`src/rtl/conv_frame_sequencer_if.sv`:
```
// Handshake and status bundle between the input stream, the line buffers and the
// sliding-window output stage of the convolution frame sequencer.
interface conv_frame_sequencer_if #(
    parameter int DIM_WIDTH  = 14,
    parameter int LINE_SEL_W = 2
);
    logic [DIM_WIDTH-1:0]  cfg_width;
    logic [DIM_WIDTH-1:0]  cfg_height;
    logic                  s_valid;
    logic                  s_ready;
    logic                  s_user;
    logic                  s_last;
    logic                  m_ready;
    logic                  buf_we;
    logic [DIM_WIDTH-1:0]  buf_wr_addr;
    logic [LINE_SEL_W-1:0] buf_line_sel;
    logic                  buf_eol;
    logic                  out_valid;
    logic                  out_user;
    logic                  out_last;
    logic                  busy;
    logic                  frame_done;
    logic                  err_len;
    logic                  err_sof;
    logic                  err_cfg;

    modport master (
        output cfg_width, cfg_height, s_valid, s_user, s_last, m_ready,
        input  s_ready, buf_we, buf_wr_addr, buf_line_sel, buf_eol,
        input  out_valid, out_user, out_last, busy, frame_done,
        input  err_len, err_sof, err_cfg
    );

    modport slave (
        input  cfg_width, cfg_height, s_valid, s_user, s_last, m_ready,
        output s_ready, buf_we, buf_wr_addr, buf_line_sel, buf_eol,
        output out_valid, out_user, out_last, busy, frame_done,
        output err_len, err_sof, err_cfg
    );
endinterface

```
`src/rtl/conv_frame_sequencer.sv`:
```
// Row/column sequencer for the convolution line buffers: drives buffer writes and
// tags pixels that complete a full kernel window, delayed to match the window output.
module conv_frame_sequencer #(
    parameter int DIM_WIDTH     = 14,
    parameter int KERNEL_WIDTH  = 3,
    parameter int KERNEL_HEIGHT = 3,
    parameter int NUM_LINES     = 3,
    parameter int PIPE_LATENCY  = 4
) (
    input  logic                   i_clk,
    input  logic                   i_reset,
    conv_frame_sequencer_if.slave  io_bus
);
    localparam int LSW = (NUM_LINES > 1) ? $clog2(NUM_LINES) : 1;
    localparam int CW  = (PIPE_LATENCY > 1) ? $clog2(PIPE_LATENCY) : 1;

    localparam logic [DIM_WIDTH-1:0] KW    = DIM_WIDTH'(KERNEL_WIDTH);
    localparam logic [DIM_WIDTH-1:0] KH    = DIM_WIDTH'(KERNEL_HEIGHT);
    localparam logic [DIM_WIDTH-1:0] KW_M1 = DIM_WIDTH'(KERNEL_WIDTH - 1);
    localparam logic [DIM_WIDTH-1:0] KH_M1 = DIM_WIDTH'(KERNEL_HEIGHT - 1);
    localparam logic [LSW-1:0]       LINE_LAST = LSW'(NUM_LINES - 1);
    localparam logic [CW-1:0]        CNT_LAST  = CW'(PIPE_LATENCY - 1);

    typedef enum logic [1:0] {
        ST_IDLE   = 2'd0,
        ST_ACTIVE = 2'd1,
        ST_DRAIN  = 2'd2
    } state_t;

    state_t                 r_state;
    logic [DIM_WIDTH-1:0]   r_col;
    logic [DIM_WIDTH-1:0]   r_row;
    logic [DIM_WIDTH-1:0]   r_w_m1;
    logic [DIM_WIDTH-1:0]   r_h_m1;
    logic [LSW-1:0]         r_line;
    logic [CW-1:0]          r_drain_cnt;
    logic [2:0]             r_dly [PIPE_LATENCY];
    logic                   r_busy;
    logic                   r_frame_done;
    logic                   r_err_len;
    logic                   r_err_sof;
    logic                   r_err_cfg;

    logic                   w_s_ready;
    logic                   w_acc;
    logic                   w_cfg_ok;
    logic                   w_start;
    logic                   w_start_ok;
    logic                   w_px;
    logic                   w_col_end;
    logic                   w_eol;
    logic                   w_last_row;
    logic                   w_win;
    logic                   w_first;
    logic                   w_wlast;
    logic                   w_len_err;
    logic                   w_sof_err;
    logic                   w_cfg_err;
    logic [LSW-1:0]         w_line_next;
    logic [CW-1:0]          w_cnt_inc;

    // Accept decode, line-end detection and window tagging for the current beat
    always_comb begin
        w_s_ready  = io_bus.m_ready && ((r_state == ST_IDLE) || (r_state == ST_ACTIVE));
        w_acc      = io_bus.s_valid && w_s_ready;
        w_cfg_ok   = (io_bus.cfg_width >= KW) && (io_bus.cfg_height >= KH);
        w_start    = w_acc && io_bus.s_user;
        w_start_ok = w_start && w_cfg_ok;
        // An SOF beat always restarts the frame, so it never counts as a mid-line pixel
        w_px       = w_acc && (r_state == ST_ACTIVE) && !io_bus.s_user;
        w_col_end  = (r_col == r_w_m1);
        w_eol      = w_px && (w_col_end || io_bus.s_last);
        w_last_row = (r_row == r_h_m1);
        w_win      = w_px && (r_row >= KH_M1) && (r_col >= KW_M1);
        w_first    = w_px && (r_row == KH_M1) && (r_col == KW_M1);
        w_wlast    = w_win && w_eol;
        w_len_err  = w_px && (w_col_end != io_bus.s_last);
        w_sof_err  = w_acc && (((r_state == ST_IDLE) && !io_bus.s_user) ||
                               ((r_state == ST_ACTIVE) && io_bus.s_user));
        w_cfg_err  = w_start && !w_cfg_ok;
        w_cnt_inc  = r_drain_cnt + CW'(1);
        if (r_line == LINE_LAST) begin
            w_line_next = '0;
        end else begin
            w_line_next = r_line + LSW'(1);
        end
    end

    // Frame FSM, position counters, window delay line and sticky error flags
    always_ff @(posedge i_clk) begin
        if (i_reset) begin
            r_state      <= ST_IDLE;
            r_col        <= '0;
            r_row        <= '0;
            r_w_m1       <= '0;
            r_h_m1       <= '0;
            r_line       <= '0;
            r_drain_cnt  <= '0;
            r_busy       <= 1'b0;
            r_frame_done <= 1'b0;
            r_err_len    <= 1'b0;
            r_err_sof    <= 1'b0;
            r_err_cfg    <= 1'b0;
            for (int i = 0; i < PIPE_LATENCY; i++) begin
                r_dly[i] <= 3'b000;
            end
        end else begin
            r_frame_done <= 1'b0;
            r_err_len    <= r_err_len | w_len_err;
            r_err_sof    <= r_err_sof | w_sof_err;
            r_err_cfg    <= r_err_cfg | w_cfg_err;
            r_dly[0]     <= {w_win, w_first, w_wlast};
            for (int i = 1; i < PIPE_LATENCY; i++) begin
                r_dly[i] <= r_dly[i-1];
            end

            if (w_start_ok) begin
                r_state <= ST_ACTIVE;
                r_busy  <= 1'b1;
                r_w_m1  <= io_bus.cfg_width - DIM_WIDTH'(1);
                r_h_m1  <= io_bus.cfg_height - DIM_WIDTH'(1);
                r_col   <= DIM_WIDTH'(1);
                r_row   <= '0;
                r_line  <= '0;
            end else if (w_start) begin
                // Bad geometry on an SOF abandons any frame in progress
                r_state <= ST_IDLE;
                r_busy  <= 1'b0;
            end else begin
                case (r_state)
                    ST_IDLE: begin
                        r_busy <= 1'b0;
                    end
                    ST_ACTIVE: begin
                        if (w_px) begin
                            if (w_eol && w_last_row) begin
                                r_state      <= ST_DRAIN;
                                r_drain_cnt  <= '0;
                                r_frame_done <= (PIPE_LATENCY == 1);
                            end else if (w_eol) begin
                                r_col  <= '0;
                                r_row  <= r_row + DIM_WIDTH'(1);
                                r_line <= w_line_next;
                            end else begin
                                r_col <= r_col + DIM_WIDTH'(1);
                            end
                        end
                    end
                    ST_DRAIN: begin
                        if (r_drain_cnt == CNT_LAST) begin
                            r_state <= ST_IDLE;
                            r_busy  <= 1'b0;
                        end else begin
                            r_drain_cnt  <= w_cnt_inc;
                            r_frame_done <= (w_cnt_inc == CNT_LAST);
                        end
                    end
                    default: begin
                        r_state <= ST_IDLE;
                        r_busy  <= 1'b0;
                    end
                endcase
            end
        end
    end

    assign io_bus.s_ready      = w_s_ready;
    assign io_bus.buf_we       = w_start_ok || w_px;
    assign io_bus.buf_wr_addr  = w_start_ok ? '0 : r_col;
    assign io_bus.buf_line_sel = w_start_ok ? '0 : r_line;
    assign io_bus.buf_eol      = w_eol;
    assign io_bus.out_valid    = r_dly[PIPE_LATENCY-1][2];
    assign io_bus.out_user     = r_dly[PIPE_LATENCY-1][1];
    assign io_bus.out_last     = r_dly[PIPE_LATENCY-1][0];
    assign io_bus.busy         = r_busy;
    assign io_bus.frame_done   = r_frame_done;
    assign io_bus.err_len      = r_err_len;
    assign io_bus.err_sof      = r_err_sof;
    assign io_bus.err_cfg      = r_err_cfg;
endmodule

```
`src/flat_wrapper.sv`:
```
// flat-port wrapper written by rule: the top's interface ports become plain ports
module conv_frame_sequencer_flat 
#(
    parameter int DIM_WIDTH     = 14,
    parameter int KERNEL_WIDTH  = 3,
    parameter int KERNEL_HEIGHT = 3,
    parameter int NUM_LINES     = 3,
    parameter int PIPE_LATENCY  = 4
)
  (i_clk, i_reset, io_bus_cfg_width, io_bus_cfg_height, io_bus_s_valid, io_bus_s_user, io_bus_s_last, io_bus_m_ready, io_bus_s_ready, io_bus_buf_we, io_bus_buf_wr_addr, io_bus_buf_line_sel, io_bus_buf_eol, io_bus_out_valid, io_bus_out_user, io_bus_out_last, io_bus_busy, io_bus_frame_done, io_bus_err_len, io_bus_err_sof, io_bus_err_cfg);
  conv_frame_sequencer_if #(.DIM_WIDTH(DIM_WIDTH), .LINE_SEL_W((2))) io_bus_i ();
  input  logic i_clk;
  input  logic i_reset;
  input wire logic [$bits(io_bus_i.cfg_width)-1:0] io_bus_cfg_width;
  input wire logic [$bits(io_bus_i.cfg_height)-1:0] io_bus_cfg_height;
  input wire logic [$bits(io_bus_i.s_valid)-1:0] io_bus_s_valid;
  input wire logic [$bits(io_bus_i.s_user)-1:0] io_bus_s_user;
  input wire logic [$bits(io_bus_i.s_last)-1:0] io_bus_s_last;
  input wire logic [$bits(io_bus_i.m_ready)-1:0] io_bus_m_ready;
  output wire logic [$bits(io_bus_i.s_ready)-1:0] io_bus_s_ready;
  output wire logic [$bits(io_bus_i.buf_we)-1:0] io_bus_buf_we;
  output wire logic [$bits(io_bus_i.buf_wr_addr)-1:0] io_bus_buf_wr_addr;
  output wire logic [$bits(io_bus_i.buf_line_sel)-1:0] io_bus_buf_line_sel;
  output wire logic [$bits(io_bus_i.buf_eol)-1:0] io_bus_buf_eol;
  output wire logic [$bits(io_bus_i.out_valid)-1:0] io_bus_out_valid;
  output wire logic [$bits(io_bus_i.out_user)-1:0] io_bus_out_user;
  output wire logic [$bits(io_bus_i.out_last)-1:0] io_bus_out_last;
  output wire logic [$bits(io_bus_i.busy)-1:0] io_bus_busy;
  output wire logic [$bits(io_bus_i.frame_done)-1:0] io_bus_frame_done;
  output wire logic [$bits(io_bus_i.err_len)-1:0] io_bus_err_len;
  output wire logic [$bits(io_bus_i.err_sof)-1:0] io_bus_err_sof;
  output wire logic [$bits(io_bus_i.err_cfg)-1:0] io_bus_err_cfg;
  assign io_bus_i.cfg_width = io_bus_cfg_width;
  assign io_bus_i.cfg_height = io_bus_cfg_height;
  assign io_bus_i.s_valid = io_bus_s_valid;
  assign io_bus_i.s_user = io_bus_s_user;
  assign io_bus_i.s_last = io_bus_s_last;
  assign io_bus_i.m_ready = io_bus_m_ready;
  assign io_bus_s_ready = io_bus_i.s_ready;
  assign io_bus_buf_we = io_bus_i.buf_we;
  assign io_bus_buf_wr_addr = io_bus_i.buf_wr_addr;
  assign io_bus_buf_line_sel = io_bus_i.buf_line_sel;
  assign io_bus_buf_eol = io_bus_i.buf_eol;
  assign io_bus_out_valid = io_bus_i.out_valid;
  assign io_bus_out_user = io_bus_i.out_user;
  assign io_bus_out_last = io_bus_i.out_last;
  assign io_bus_busy = io_bus_i.busy;
  assign io_bus_frame_done = io_bus_i.frame_done;
  assign io_bus_err_len = io_bus_i.err_len;
  assign io_bus_err_sof = io_bus_i.err_sof;
  assign io_bus_err_cfg = io_bus_i.err_cfg;
  conv_frame_sequencer #(.DIM_WIDTH(DIM_WIDTH), .KERNEL_WIDTH(KERNEL_WIDTH), .KERNEL_HEIGHT(KERNEL_HEIGHT), .NUM_LINES(NUM_LINES), .PIPE_LATENCY(PIPE_LATENCY)) u_core (.i_clk(i_clk), .i_reset(i_reset), .io_bus(io_bus_i));
endmodule
```
`config.mk`:
```
export PLATFORM = asap7
export DESIGN_NAME = conv_frame_sequencer_flat
export DESIGN_NICKNAME = d
export VERILOG_FILES = /design/src/rtl/conv_frame_sequencer_if.sv /design/src/rtl/conv_frame_sequencer.sv /design/src/flat_wrapper.sv
export SDC_FILE = /design/constraint.sdc
export NUM_CORES = 1
export LEC_CHECK = 0
export BUFFER_PORTS_ARGS = -buffer_cell BUFx4_ASAP7_75t_R
export CAP_MARGIN = 20
export CORE_MARGIN = 2.5
export CORE_UTILIZATION = 55
export CORNER = TC
export CTS_CLUSTER_SIZE = 8
export DETAILED_ROUTE_END_ITERATION = 8
export PLACE_DENSITY = 0.85
export SYNTH_ARGS = -nofsm -noshare
export SYNTH_HDL_FRONTEND = slang
export SYNTH_SLANG_ARGS = --single-unit
```
`constraint.sdc`:
```
# times in ps, capacitances in fF
create_clock -name i_clk -period 670 [get_ports i_clk]
set_clock_uncertainty 20 [all_clocks]
set_input_delay 134 -clock i_clk [delete_from_list [all_inputs] [get_ports i_clk]]
set_output_delay 134 -clock i_clk [all_outputs]
set_load 0.5 [all_outputs]
```
Word level (Yosys, flattened, before mapping)
Memory sizes are Yosys's and may differ from the RTL's.
Index checks and enable logic that the tools add are counted.
{ "classes": {"add_sub_neg": 6, "n_lt_le_gt_ge": 4, "n_eq_ne": 21, "n_mux": 30, "bitwise_logic": 12, "reduce_logical": 39} }
{ "ops": {"columns": ["op", "n"], "rows": [
  [">= comparator 14 x 2 -> 1 bit (second input constant)", 4],
  ["adder 14 x 1 -> 14 bit (second input constant)", 2],
  ["== test 14 bit", 2],
  ["== test 14 x 2 -> 1 bit (second input constant)", 2],
  ["2-to-1 mux 14 bit", 2],
  ["subtractor 14 x 1 -> 14 bit (second input constant)", 2],
  ["logical AND 1 bit", 19],
  ["2-to-1 mux 2 bit", 8],
  ["AND reduction 4 bit", 4],
  ["2-to-1 mux 1 bit", 13],
  ["2-to-1 mux 3 bit", 4],
  ["== test 2 bit (second input constant)", 4],
  ["!= test 4 x 1 -> 1 bit (second input constant)", 2],
  ["bitwise OR 1 bit", 7],
  ["!= test 2 x 1 -> 1 bit (second input constant)", 3],
  ["!= test 2 bit (second input constant)", 3],
  ["!= test 3 x 1 -> 1 bit (second input constant)", 2],
  ["one-hot mux 2 bit (3 select lines)", 1],
  ["AND reduction 6 bit", 1],
  ["nonzero test 2 bit", 3],
  ["inverter 1 bit", 5],
  ["AND reduction 5 bit", 1],
  ["OR reduction 5 bit", 1],
  ["adder 2 x 1 -> 2 bit (second input constant)", 2],
  ["11 further kinds", 15]
]} }
{ "word_totals": {"reg_bits": 67, "ram_bits": 12, "input_bits": 34, "output_inout_bits": 27, "word_cells": 127, "mem_count": 1} }
{ "mem_list": {"columns": ["name", "words", "word_bits", "read_ports", "rd_clocked_by_memory_dff", "write_ports", "line_no", "rtl"], "rows": [
  ["u_core.r_dly", 4, 3, 4, 0, 4, "conv_frame_sequencer.sv:37", "logic [2:0] r_dly [PIPE_LATENCY];"]
]} }

Logic depth before layout (Yosys ltp)
Gate-level depths: netlist (run 1).
{ "depth": {"depth_word": 13, "depth_mapped": 9, "mapped_depth_nobuf": 7} }

Least setup slack after synthesis (run 1)
No wires, ideal clock.
{ "synth_path": {"path_kind": "input to output", "startpoint": "input io_bus_cfg_height[8]", "endpoint": "output io_bus_buf_line_sel[0]", "t_arrival_ps": 321.9, "required_ps": 516.0, "setup_slack_ps": 194.1, "stages": 6, "path_buffers": 1, "path_cell_list": "OR4x1 -> OR4x1 -> OA21x2 -> NAND2x1 -> BUFx2 -> AND2x2"} }
{ "synth_via": {"elab_chain_cells": 4} }
{ "synth_rtl": {"columns": ["element", "line_no", "rtl"], "rows": [
  ["start, declared", "flat_wrapper.sv:15", "input wire logic [$bits(io_bus_i.cfg_height)-1:0] io_bus_cfg_height;"],
  [">= comparator 14 x 2 -> 1 bit", "conv_frame_sequencer.sv:66", "w_cfg_ok = (io_bus.cfg_width >= KW) && (io_bus.cfg_height >= KH);"],
  ["logical AND 1 bit", "conv_frame_sequencer.sv:66", null],
  ["logical AND 1 bit", "conv_frame_sequencer.sv:68", "w_start_ok = w_start && w_cfg_ok;"],
  ["2-to-1 mux 2 bit", "conv_frame_sequencer.sv:170", "assign io_bus.buf_line_sel = w_start_ok ? '0 : r_line;"],
  ["end, declared", "flat_wrapper.sv:23", "output wire logic [$bits(io_bus_i.buf_line_sel)-1:0] io_bus_buf_line_sel;"]
]} }
Every way passes these cells.

Final worst setup path (run 1)
{ "layout_path": {"startpoint": "input io_bus_cfg_width[3]", "endpoint": "output io_bus_buf_line_sel[0]"} }
{ "layout_via": {"elab_chain_cells": 4} }
{ "layout_rtl": {"columns": ["element", "line_no", "rtl"], "rows": [
  ["start, declared", "flat_wrapper.sv:14", "input wire logic [$bits(io_bus_i.cfg_width)-1:0] io_bus_cfg_width;"],
  [">= comparator 14 x 2 -> 1 bit", "conv_frame_sequencer.sv:66", null],
  ["logical AND 1 bit", "conv_frame_sequencer.sv:66", null],
  ["logical AND 1 bit", "conv_frame_sequencer.sv:68", null],
  ["2-to-1 mux 2 bit", "conv_frame_sequencer.sv:170", null]
]} }
Every way passes these cells.

==> impl_metrics.env, run 1 <==
export IMPL_grt_ovfl_total=0
export IMPL_synthesis_nets=513
export IMPL_gp_congestion=0.583
export IMPL_cp_slowest_cell="NAND2x1"
export IMPL_drcViolationCount=0
export IMPL_n_antenna_cell=0
export IMPL_synthSimpleGateAreaFrac=0.276
export IMPL_die_h_um=15.8
export IMPL_ys_types=34
export IMPL_syn_to_final_growth_pct=13.6
export IMPL_synthAdderAreaFrac=0
export IMPL_syn_area_per_cell_um2=0.133
export IMPL_fp_dieW_um=15.8
export IMPL_rsz0062_at_grt="no"
export IMPL_synth_comb_area_leader="simple AND/OR/NAND/NOR gates"
export IMPL_period_minus_slack_ps=538
export IMPL_synth_async_sr_flop_share=0
export IMPL_nets=562
export IMPL_cts_resized=0
export IMPL_wire_per_inst_um=2.08
export IMPL_ys_flop_type="DFFHQNx1"
export IMPL_relSlewSlack=0.516
export IMPL_worst_slack_ps=132
export IMPL_vias=4457
export IMPL_tritoncts="done"
export IMPL_clk_pin_slew_worst_paths_ps=24
export IMPL_cts_buffer_depth=2
export IMPL_worstMarginPinSlew_ps=155
export IMPL_setup_tns_ps=0
export IMPL_post_cts_setup_buffers=0
export IMPL_yosysWarnings=1
export IMPL_initialDrtViolationCount=163
export IMPL_synth_compound_area_frac=0.208
export IMPL_h_tree_depth=3
export IMPL_hp_class="register to register"
export IMPL_worstSetupEndpointType="primary output"
export IMPL_initial_core_util=0.565
export IMPL_p_leak_nw=67.9
export IMPL_use_m4=0.0308
export IMPL_clock_latency_ps=64
export IMPL_synth_seq_cells=79
export IMPL_ant_nets=0
export IMPL_drv_slew=0
export IMPL_drt_pass1_iter_count=6
export IMPL_slowest_delay_ps=53
export IMPL_cts_root_buf="BUFx4"
export IMPL_synthXorXnorAreaFrac=0.0961
export IMPL_ys_top_cells_by_count="DFFHQNx1, INVx1, NOR2x1"
export IMPL_crit_required_ps=516
export IMPL_grt_pass1_vias=4172
export IMPL_critPathKind="input port to primary output"
export IMPL_cts_sinks=79
export IMPL_start_kind="input port"
export IMPL_fmax_ghz=1.86
export IMPL_via_per_inst=7.29
export IMPL_fin_crit_sh=0.803
export IMPL_top_usage_layer="M2"
export IMPL_grt_use_m3=0.119
export IMPL_core_region_area_um2=113
export IMPL_dieArea_um2=248
export IMPL_numCtsBuffers=9
export IMPL_grt_max_degree=29
export IMPL_yosysMostFrequentCell="DFFHQNx1"
export IMPL_report_final_hold_viol_count=0
export IMPL_place_port_buffers=60
export IMPL_grt_usage=0.0619
export IMPL_syn_inst=479
export IMPL_cp_max_fo=14
export IMPL_crit_buf_inv=2
export IMPL_arrival_ps=384
export IMPL_synthTopCellsByArea="DFFHQNx1, XNOR2x2, OA211x2, NOR2x1, AND3x1"
export IMPL_cap_viol_max_count=0
export IMPL_grt_pass1_wl_mm=2.03
export IMPL_routed_wl_mm=1.27
export IMPL_seq_area_frac_synth=0.362
export IMPL_cp_top_family="simple AND/OR/NAND/NOR gates"
export IMPL_drive_gt1_frac=0.368
export IMPL_outcome="complete, no violations"
export IMPL_synth_top_area_share=0.362
export IMPL_io_pins=61
export IMPL_power_density_nw_per_um2=3940
export IMPL_synth_top_cell_by_area="DFFHQNx1"
export IMPL_cts_hold_buffers=0
export IMPL_fp_row_count=39
export IMPL_grtUsagem2=0.133
export IMPL_syn_area_um2=63.6
export IMPL_dp_hpwl_um=997
export IMPL_path_cells="BUFx4, OR4x1, OR4x1, OA21x2, NAND2x1, AND2x2, BUFx4"
export IMPL_peakVddDrop_v=0.00225
export IMPL_pre_cts_ws_ps=132
export IMPL_finalSetupViolCount=0
final timing paths:
check	end	slack [ps]	cells after the start	start
worst max-delay path	io_bus_buf_line_sel[0]	132	7	io_bus_cfg_width[3]
worst min-delay path	u_core.r_dly[0][4]	26	1	u_core.r_dly[0][1]
worst max register to register	u_core.r_col[3]	220	7	u_core.r_col[6]
worst min register to register	u_core.r_dly[0][4]	26	1	u_core.r_dly[0][1]
final cells by class:
class	instances	area (µm²)
inverters	40	1.75
clock inverters	1	0.0729
clock buffers	15	1.90
repair buffers	62	6.30
well taps	78	2.27
flip-flops and latches	79	23.0
fillers	584	40.4
multi-input cells	336	36.9
cell families after synthesis:
kind of cell	count (synthesis)
XOR/XNOR	38
flip-flops	79
AND/OR/NAND/NOR	188
buffers and inverters	64
AO/OA/AOI/OAI	110
routing by layer:
metal | share of wire | vias up | wire length (µm)
M7 | 0 | - | 0
M1 | - | 1790 | -
M5 | 0.029 | 0 | 37
M2 | 0.37 | 2365 | 474
M3 | 0.47 | 256 | 597
M4 | 0.13 | 46 | 162
M6 | 0 | 0 | 0
power by group:
group	internal (mW)	switching, mW
Combinational	0.0203	0.0184
Sequential	0.143	0.00328
Clock	0.0528	0.0465
placed cells by master (no fill, tap or decap), types with 10 or more instances in the layout:
master and count:
DFFHQNx1 79, BUFx4 69, INVx1 40, NOR2x1 32, AND3x1 29, AND2x2 27, XNOR2x2 26, OA211x2 26
OR3x1 25, NAND2x1 24, AO21x1 21, OAI21x1 18, OR4x1 16, OA21x2 13, AOI211x1 12, XOR2x2 11
OR2x2 10
registers in the layout, summed over array words and instances (netlist names):
| register | count |
|---|---|
| u_core.io_bus.busy | 1 |
| u_core.io_bus.err_cfg | 1 |
| u_core.io_bus.err_len | 1 |
| u_core.io_bus.err_sof | 1 |
| u_core.io_bus.frame_done | 1 |
| u_core.r_col | 14 |
| u_core.r_dly | 12 |
| u_core.r_drain_cnt | 2 |
| u_core.r_h_m1 | 14 |
| u_core.r_line | 2 |
| u_core.r_row | 14 |
| u_core.r_state | 2 |
| u_core.r_w_m1 | 14 |
per-stage QoR:
stage | area [µm²] | utilization | hold slack [ps] | power, mW | std cells
finish | 72.2 | 0.641 | 25.7 | 0.284 | 611
global route | 72.2 | 0.641 | 27.3 | 0.291 | 611
CTS | 72.2 | 0.641 | 26.2 | 0.285 | 611
detailed placement | 70.2 | 0.624 | 29.2 | 0.191 | 595
global placement | 70.2 | 0.624 | 29.0 | 0.190 | 595
floorplan | 63.6 | - | 28.9 | 0.180 | 479
Power figures use the tool's default switching activity.
==> run 2: changes to the inputs <==
- clock period: 670 -> 497 ps (I/O delays scaled with it)
==> impl_metrics.env, run 2 (synthesis results as in run 1) <==
export IMPL_r2r_start="u_core.r_col[9]"
export IMPL_path_depth=7
export IMPL_clock_latency_ps=63
export IMPL_path_cells="BUFx4, OR4x1, OR4x1, OA21x2, NAND2x1, AND2x2, BUFx4"
export IMPL_cts_root_buf="BUFx4"
export IMPL_period_minus_slack_ps=470
export IMPL_arrival_ps=350
export IMPL_fill_cells=602
export IMPL_slowest_delay_ps=52
export IMPL_crit_buf_inv=2
export IMPL_cts_resized=0
export IMPL_rsz0062_at_grt="no"
export IMPL_die_h_um=15.8
export IMPL_place_port_buffers=60
export IMPL_power_density_nw_per_um2=5050
export IMPL_hold_slack_ps=26.0
export IMPL_setup_tns_ps=0
export IMPL_worst_r2r_path_depth=7
export IMPL_outcome="complete, no violations"
export IMPL_vias=4465
export IMPL_gp_congestion=0.599
export IMPL_finalSetupViolCount=0
export IMPL_dieArea_um2=248
export IMPL_grt_pass1_wl_mm=2.03
export IMPL_top_usage_layer="M2"
export IMPL_wire_per_inst_um=2.06
export IMPL_drcViolationCount=0
export IMPL_routed_wl_mm=1.27
export IMPL_drt_pass1_iter_count=4
export IMPL_peakVddDrop_v=0.00240
export IMPL_ant_nets=0
export IMPL_drv_slew=0
export IMPL_tritoncts="done"
export IMPL_p_leak_nw=68.5
export IMPL_nets=569
export IMPL_use_m4=0.0295
export IMPL_start_kind="input port"
export IMPL_cts_buffer_depth=2
export IMPL_cp_top_family="simple AND/OR/NAND/NOR gates"
export IMPL_fp_dieW_um=15.8
export IMPL_via_per_inst=7.24
export IMPL_startpoint="io_bus_cfg_height[7]"
export IMPL_clk_pin_slew_worst_paths_ps=24
export IMPL_report_final_hold_viol_count=0
export IMPL_grt_use_m3=0.118
export IMPL_grt_pass1_vias=4189
export IMPL_h_tree_depth=3
export IMPL_drive_gt1_frac=0.375
export IMPL_seqCellArea_um2=23.0
export IMPL_cap_viol_max_count=0
export IMPL_crit_path_end="io_bus_buf_wr_addr[13]"
export IMPL_multiInputGateArea_um2=36.9
export IMPL_cp_slowest_cell="NAND2x1"
export IMPL_crit_required_ps=378
export IMPL_initialDrtViolationCount=89
export IMPL_dp_hpwl_mm=1.02
export IMPL_grtUsagem2=0.132
export IMPL_core_region_area_um2=113
export IMPL_fmax_ghz=2.13
export IMPL_n_antenna_cell=0
export IMPL_relSlewSlack=0.585
export IMPL_post_cts_setup_buffers=0
export IMPL_power_mw=0.366
export IMPL_cts_hold_buffers=0
export IMPL_whs_path_depth=1
export IMPL_worstMarginPinSlew_ps=133
export IMPL_regToRegSetupSlack_ps=78
export IMPL_layout_common_cells="DFFHQNx1, BUFx4, INVx1"
export IMPL_grt_usage=0.0615
export IMPL_r2r_end="u_core.r_col[5]"
export IMPL_fp_row_count=39
export IMPL_grt_ovfl_total=0
export IMPL_numCtsBuffers=9
export IMPL_syn_to_final_growth_pct=14.0
export IMPL_cp_max_fo=14
export IMPL_grt_max_degree=29
export IMPL_critPathKind="input port to primary output"
export IMPL_worstSetupEndpointType="primary output"
export IMPL_mostFrequentLayoutCell="DFFHQNx1"
export IMPL_io_pins=61
export IMPL_fin_crit_sh=0.945
export IMPL_final_util=0.643
export IMPL_cts_sinks=79
export IMPL_initial_core_util=0.565
export IMPL_hp_class="register to register"
## run 2: how the worst min path moves through the flow
stage	startpoint	to	slack, ps
floorplan	u_core.r_dly[0][7]	u_core.r_dly[0][10]	29
global route	u_core.r_dly[0][1]	u_core.r_dly[0][4]	29
global placement	u_core.r_dly[0][7]	u_core.r_dly[0][10]	29
CTS	u_core.r_dly[0][1]	u_core.r_dly[0][4]	27
finish	u_core.r_dly[0][7]	u_core.r_dly[0][10]	26
detailed placement	u_core.r_dly[0][3]	u_core.r_dly[0][6]	29
## run 2: power breakdown
part | internal [mW] | total, mW | switching [mW]
clock network | 0.0536 | 0.116 | 0.0625
registers | 0.193 | 0.197 | 0.00440
logic | 0.0278 | 0.0526 | 0.0248
## run 2: stage by stage
stage | cell area, µm² | setup slack [ps] | instances
finish | 72.4 | 27.2 | 617
global route | 72.4 | 16.8 | 617
CTS | 72.4 | 28.4 | 617
detailed placement | 70.8 | 29.0 | 602
global placement | 70.8 | 32.1 | 602
floorplan | 63.6 | 90.3 | 479
## run 2: cell type report
cell class | count | area share
Multi-Input combinational cell | 336 | 0.509
Inverter | 40 | 0.0241
Sequential cell | 79 | 0.318
Tap cell | 78 | 0.0314
Clock inverter | 2 | 0.00201
Timing Repair Buffer | 69 | 0.0954
Clock buffer | 13 | 0.0203
## run 2: layer usage
layer,wire length (µm),vias up
M7,0,-
M6,0,0
M5,42,0
M4,144,41
M3,595,221
M2,488,2401
M1,-,1802
==> run 3: changes to the inputs <==
- BUFFER_PORTS_ARGS: -buffer_cell BUFx4_ASAP7_75t_R -> -buffer_cell BUFx2_ASAP7_75t_R
==> impl_metrics.env, run 3 (synthesis results as in run 1) <==
export IMPL_dp_hpwl_mm=1.02
export IMPL_drive_gt1_frac=0.374
export IMPL_fmax_ghz=2.15
export IMPL_io_pins=61
export IMPL_slowest_delay_ps=79
export IMPL_grt_ovfl_total=0
export IMPL_p_leak_nw=64.9
export IMPL_clock_latency_ps=64
export IMPL_hold_start="u_core.r_dly[0][1]"
export IMPL_h_tree_depth=3
export IMPL_r2r_end="u_core.r_col[6]"
export IMPL_cp_slowest_cell="DFFHQNx1"
export IMPL_cts_resized=0
export IMPL_outcome="complete, no violations"
export IMPL_hp_class="register to register"
export IMPL_start_kind="register"
export IMPL_period_minus_slack_ps=464
export IMPL_path_cells="XNOR2x2, AND4x1, AND5x2, AO21x1, NAND2x1, INVx1, BUFx2"
export IMPL_cts_root_buf="BUFx4"
export IMPL_grt_pass1_wl_mm=2.02
export IMPL_initial_core_util=0.565
export IMPL_setup_tns_ps=0
export IMPL_peakVddDrop_v=0.00274
export IMPL_clk_pin_slew_worst_paths_ps=26
export IMPL_nets=568
export IMPL_tritoncts="done"
export IMPL_cap_viol_max_count=0
export IMPL_via_per_inst=7.42
export IMPL_regToRegSetupSlack_ps=77
export IMPL_initialDrtViolationCount=101
export IMPL_cts_buffer_depth=2
export IMPL_die_h_um=15.8
export IMPL_drv_slew=0
export IMPL_grt_max_degree=28
export IMPL_fill_cells=560
export IMPL_layout_common_cells="DFFHQNx1, BUFx2, INVx1"
export IMPL_report_final_hold_viol_count=0
export IMPL_crit_required_ps=378
export IMPL_dr_wl_m3_um=587
export IMPL_cts_hold_buffers=0
export IMPL_syn_to_final_growth_pct=11.7
export IMPL_drcViolationCount=0
export IMPL_grt_usage=0.0614
export IMPL_ant_nets=0
export IMPL_worstSetupEndpointType="primary output"
export IMPL_power_density_nw_per_um2=5410
export IMPL_r2r_start="u_core.r_col[1]"
export IMPL_fp_dieW_um=15.8
export IMPL_finalSetupViolCount=0
export IMPL_rsz0062_at_grt="no"
export IMPL_post_cts_setup_buffers=0
export IMPL_min_to="u_core.r_dly[0][4]"
export IMPL_worstMarginPinSlew_ps=131
export IMPL_numCtsBuffers=9
export IMPL_cts_sinks=79
export IMPL_power_mw=0.384
export IMPL_core_region_area_um2=113
export IMPL_critPathKind="register to primary output"
export IMPL_wire_per_inst_um=2.08
export IMPL_mostFrequentLayoutCell="DFFHQNx1"
export IMPL_final_util=0.631
export IMPL_fp_row_count=39
export IMPL_wl_m2_um=488
export IMPL_relSlewSlack=0.590
export IMPL_worst_r2r_path_depth=7
export IMPL_gp_congestion=0.587
export IMPL_vias=4569
export IMPL_dieArea_um2=248
export IMPL_n_antenna_cell=0
export IMPL_cp_max_fo=7
export IMPL_arrival_ps=345
export IMPL_whs_path_depth=1
export IMPL_drt_pass1_iter_count=4
export IMPL_place_port_buffers=60
export IMPL_routed_wl_mm=1.28
export IMPL_dr_wl_m4_um=162
export IMPL_grt_pass1_vias=4137
export IMPL_fin_crit_sh=0.934
## run 3: power breakdown
part	total [mW]	internal, mW	leakage, nW	switching (mW)
Sequential	0.197	0.193	17.4	0.00434
Clock	0.138	0.0722	2.69	0.0653
Combinational	0.0496	0.0248	44.8	0.0248
## run 3: worst max-delay path by stage
| stage | from | end | cells after the start |
|---|---|---|---|
| CTS | u_core.r_col[1] | io_bus_buf_eol | 7 |
| global route | u_core.r_col[1] | io_bus_buf_eol | 7 |
| floorplan | io_bus_cfg_height[8] | io_bus_buf_line_sel[0] | 6 |
| detailed placement | io_bus_cfg_width[3] | u_core.r_col[7] | 8 |
| finish | u_core.r_col[1] | io_bus_buf_eol | 7 |
| global placement | io_bus_cfg_height[7] | io_bus_buf_wr_addr[11] | 7 |
## run 3: area by class of cell
class	instances	area (µm²)	area share
multi-input combinational	336	36.9	0.519
clock inverter	3	0.248	0.00349
sequential	79	23.0	0.324
timing repair buffer	68	5.07	0.0715
inverter	40	1.75	0.0246
tap	78	2.27	0.0320
clock buffer	12	1.76	0.0248
## run 3: layer usage
layer,GRT usage,share of wire,vias up
M7,0,0,-
M3,0.114,0.46,290
M5,0.0203,0.030,4
M1,-,-,1800
M6,0,0,2
M4,0.0276,0.13,49
M2,0.137,0.38,2424
## run 3: per-stage QoR
step	hold WS [ps]	cell area (µm²)	setup WS (ps)	cells
3_3_place_gp	29.0	69.0	45.1	601
6_report	26.5	71.0	32.8	616
5_1_grt	27.3	71.0	21.4	616
2_1_floorplan	28.9	63.6	90.3	479
3_5_place_dp	29.8	69.0	38.2	601
4_1_cts	27.6	71.0	33.1	616
## run 3: critical path: cells and delay by family (launching register included)
kind | cells | cell delay (ps)
and+or+nand+nor | 3 | 97
xor gates and xnor gates | 1 | 38
AOI/OAI and AO/OA | 1 | 36
DFF | 1 | 79
buffers and inverters | 2 | 31
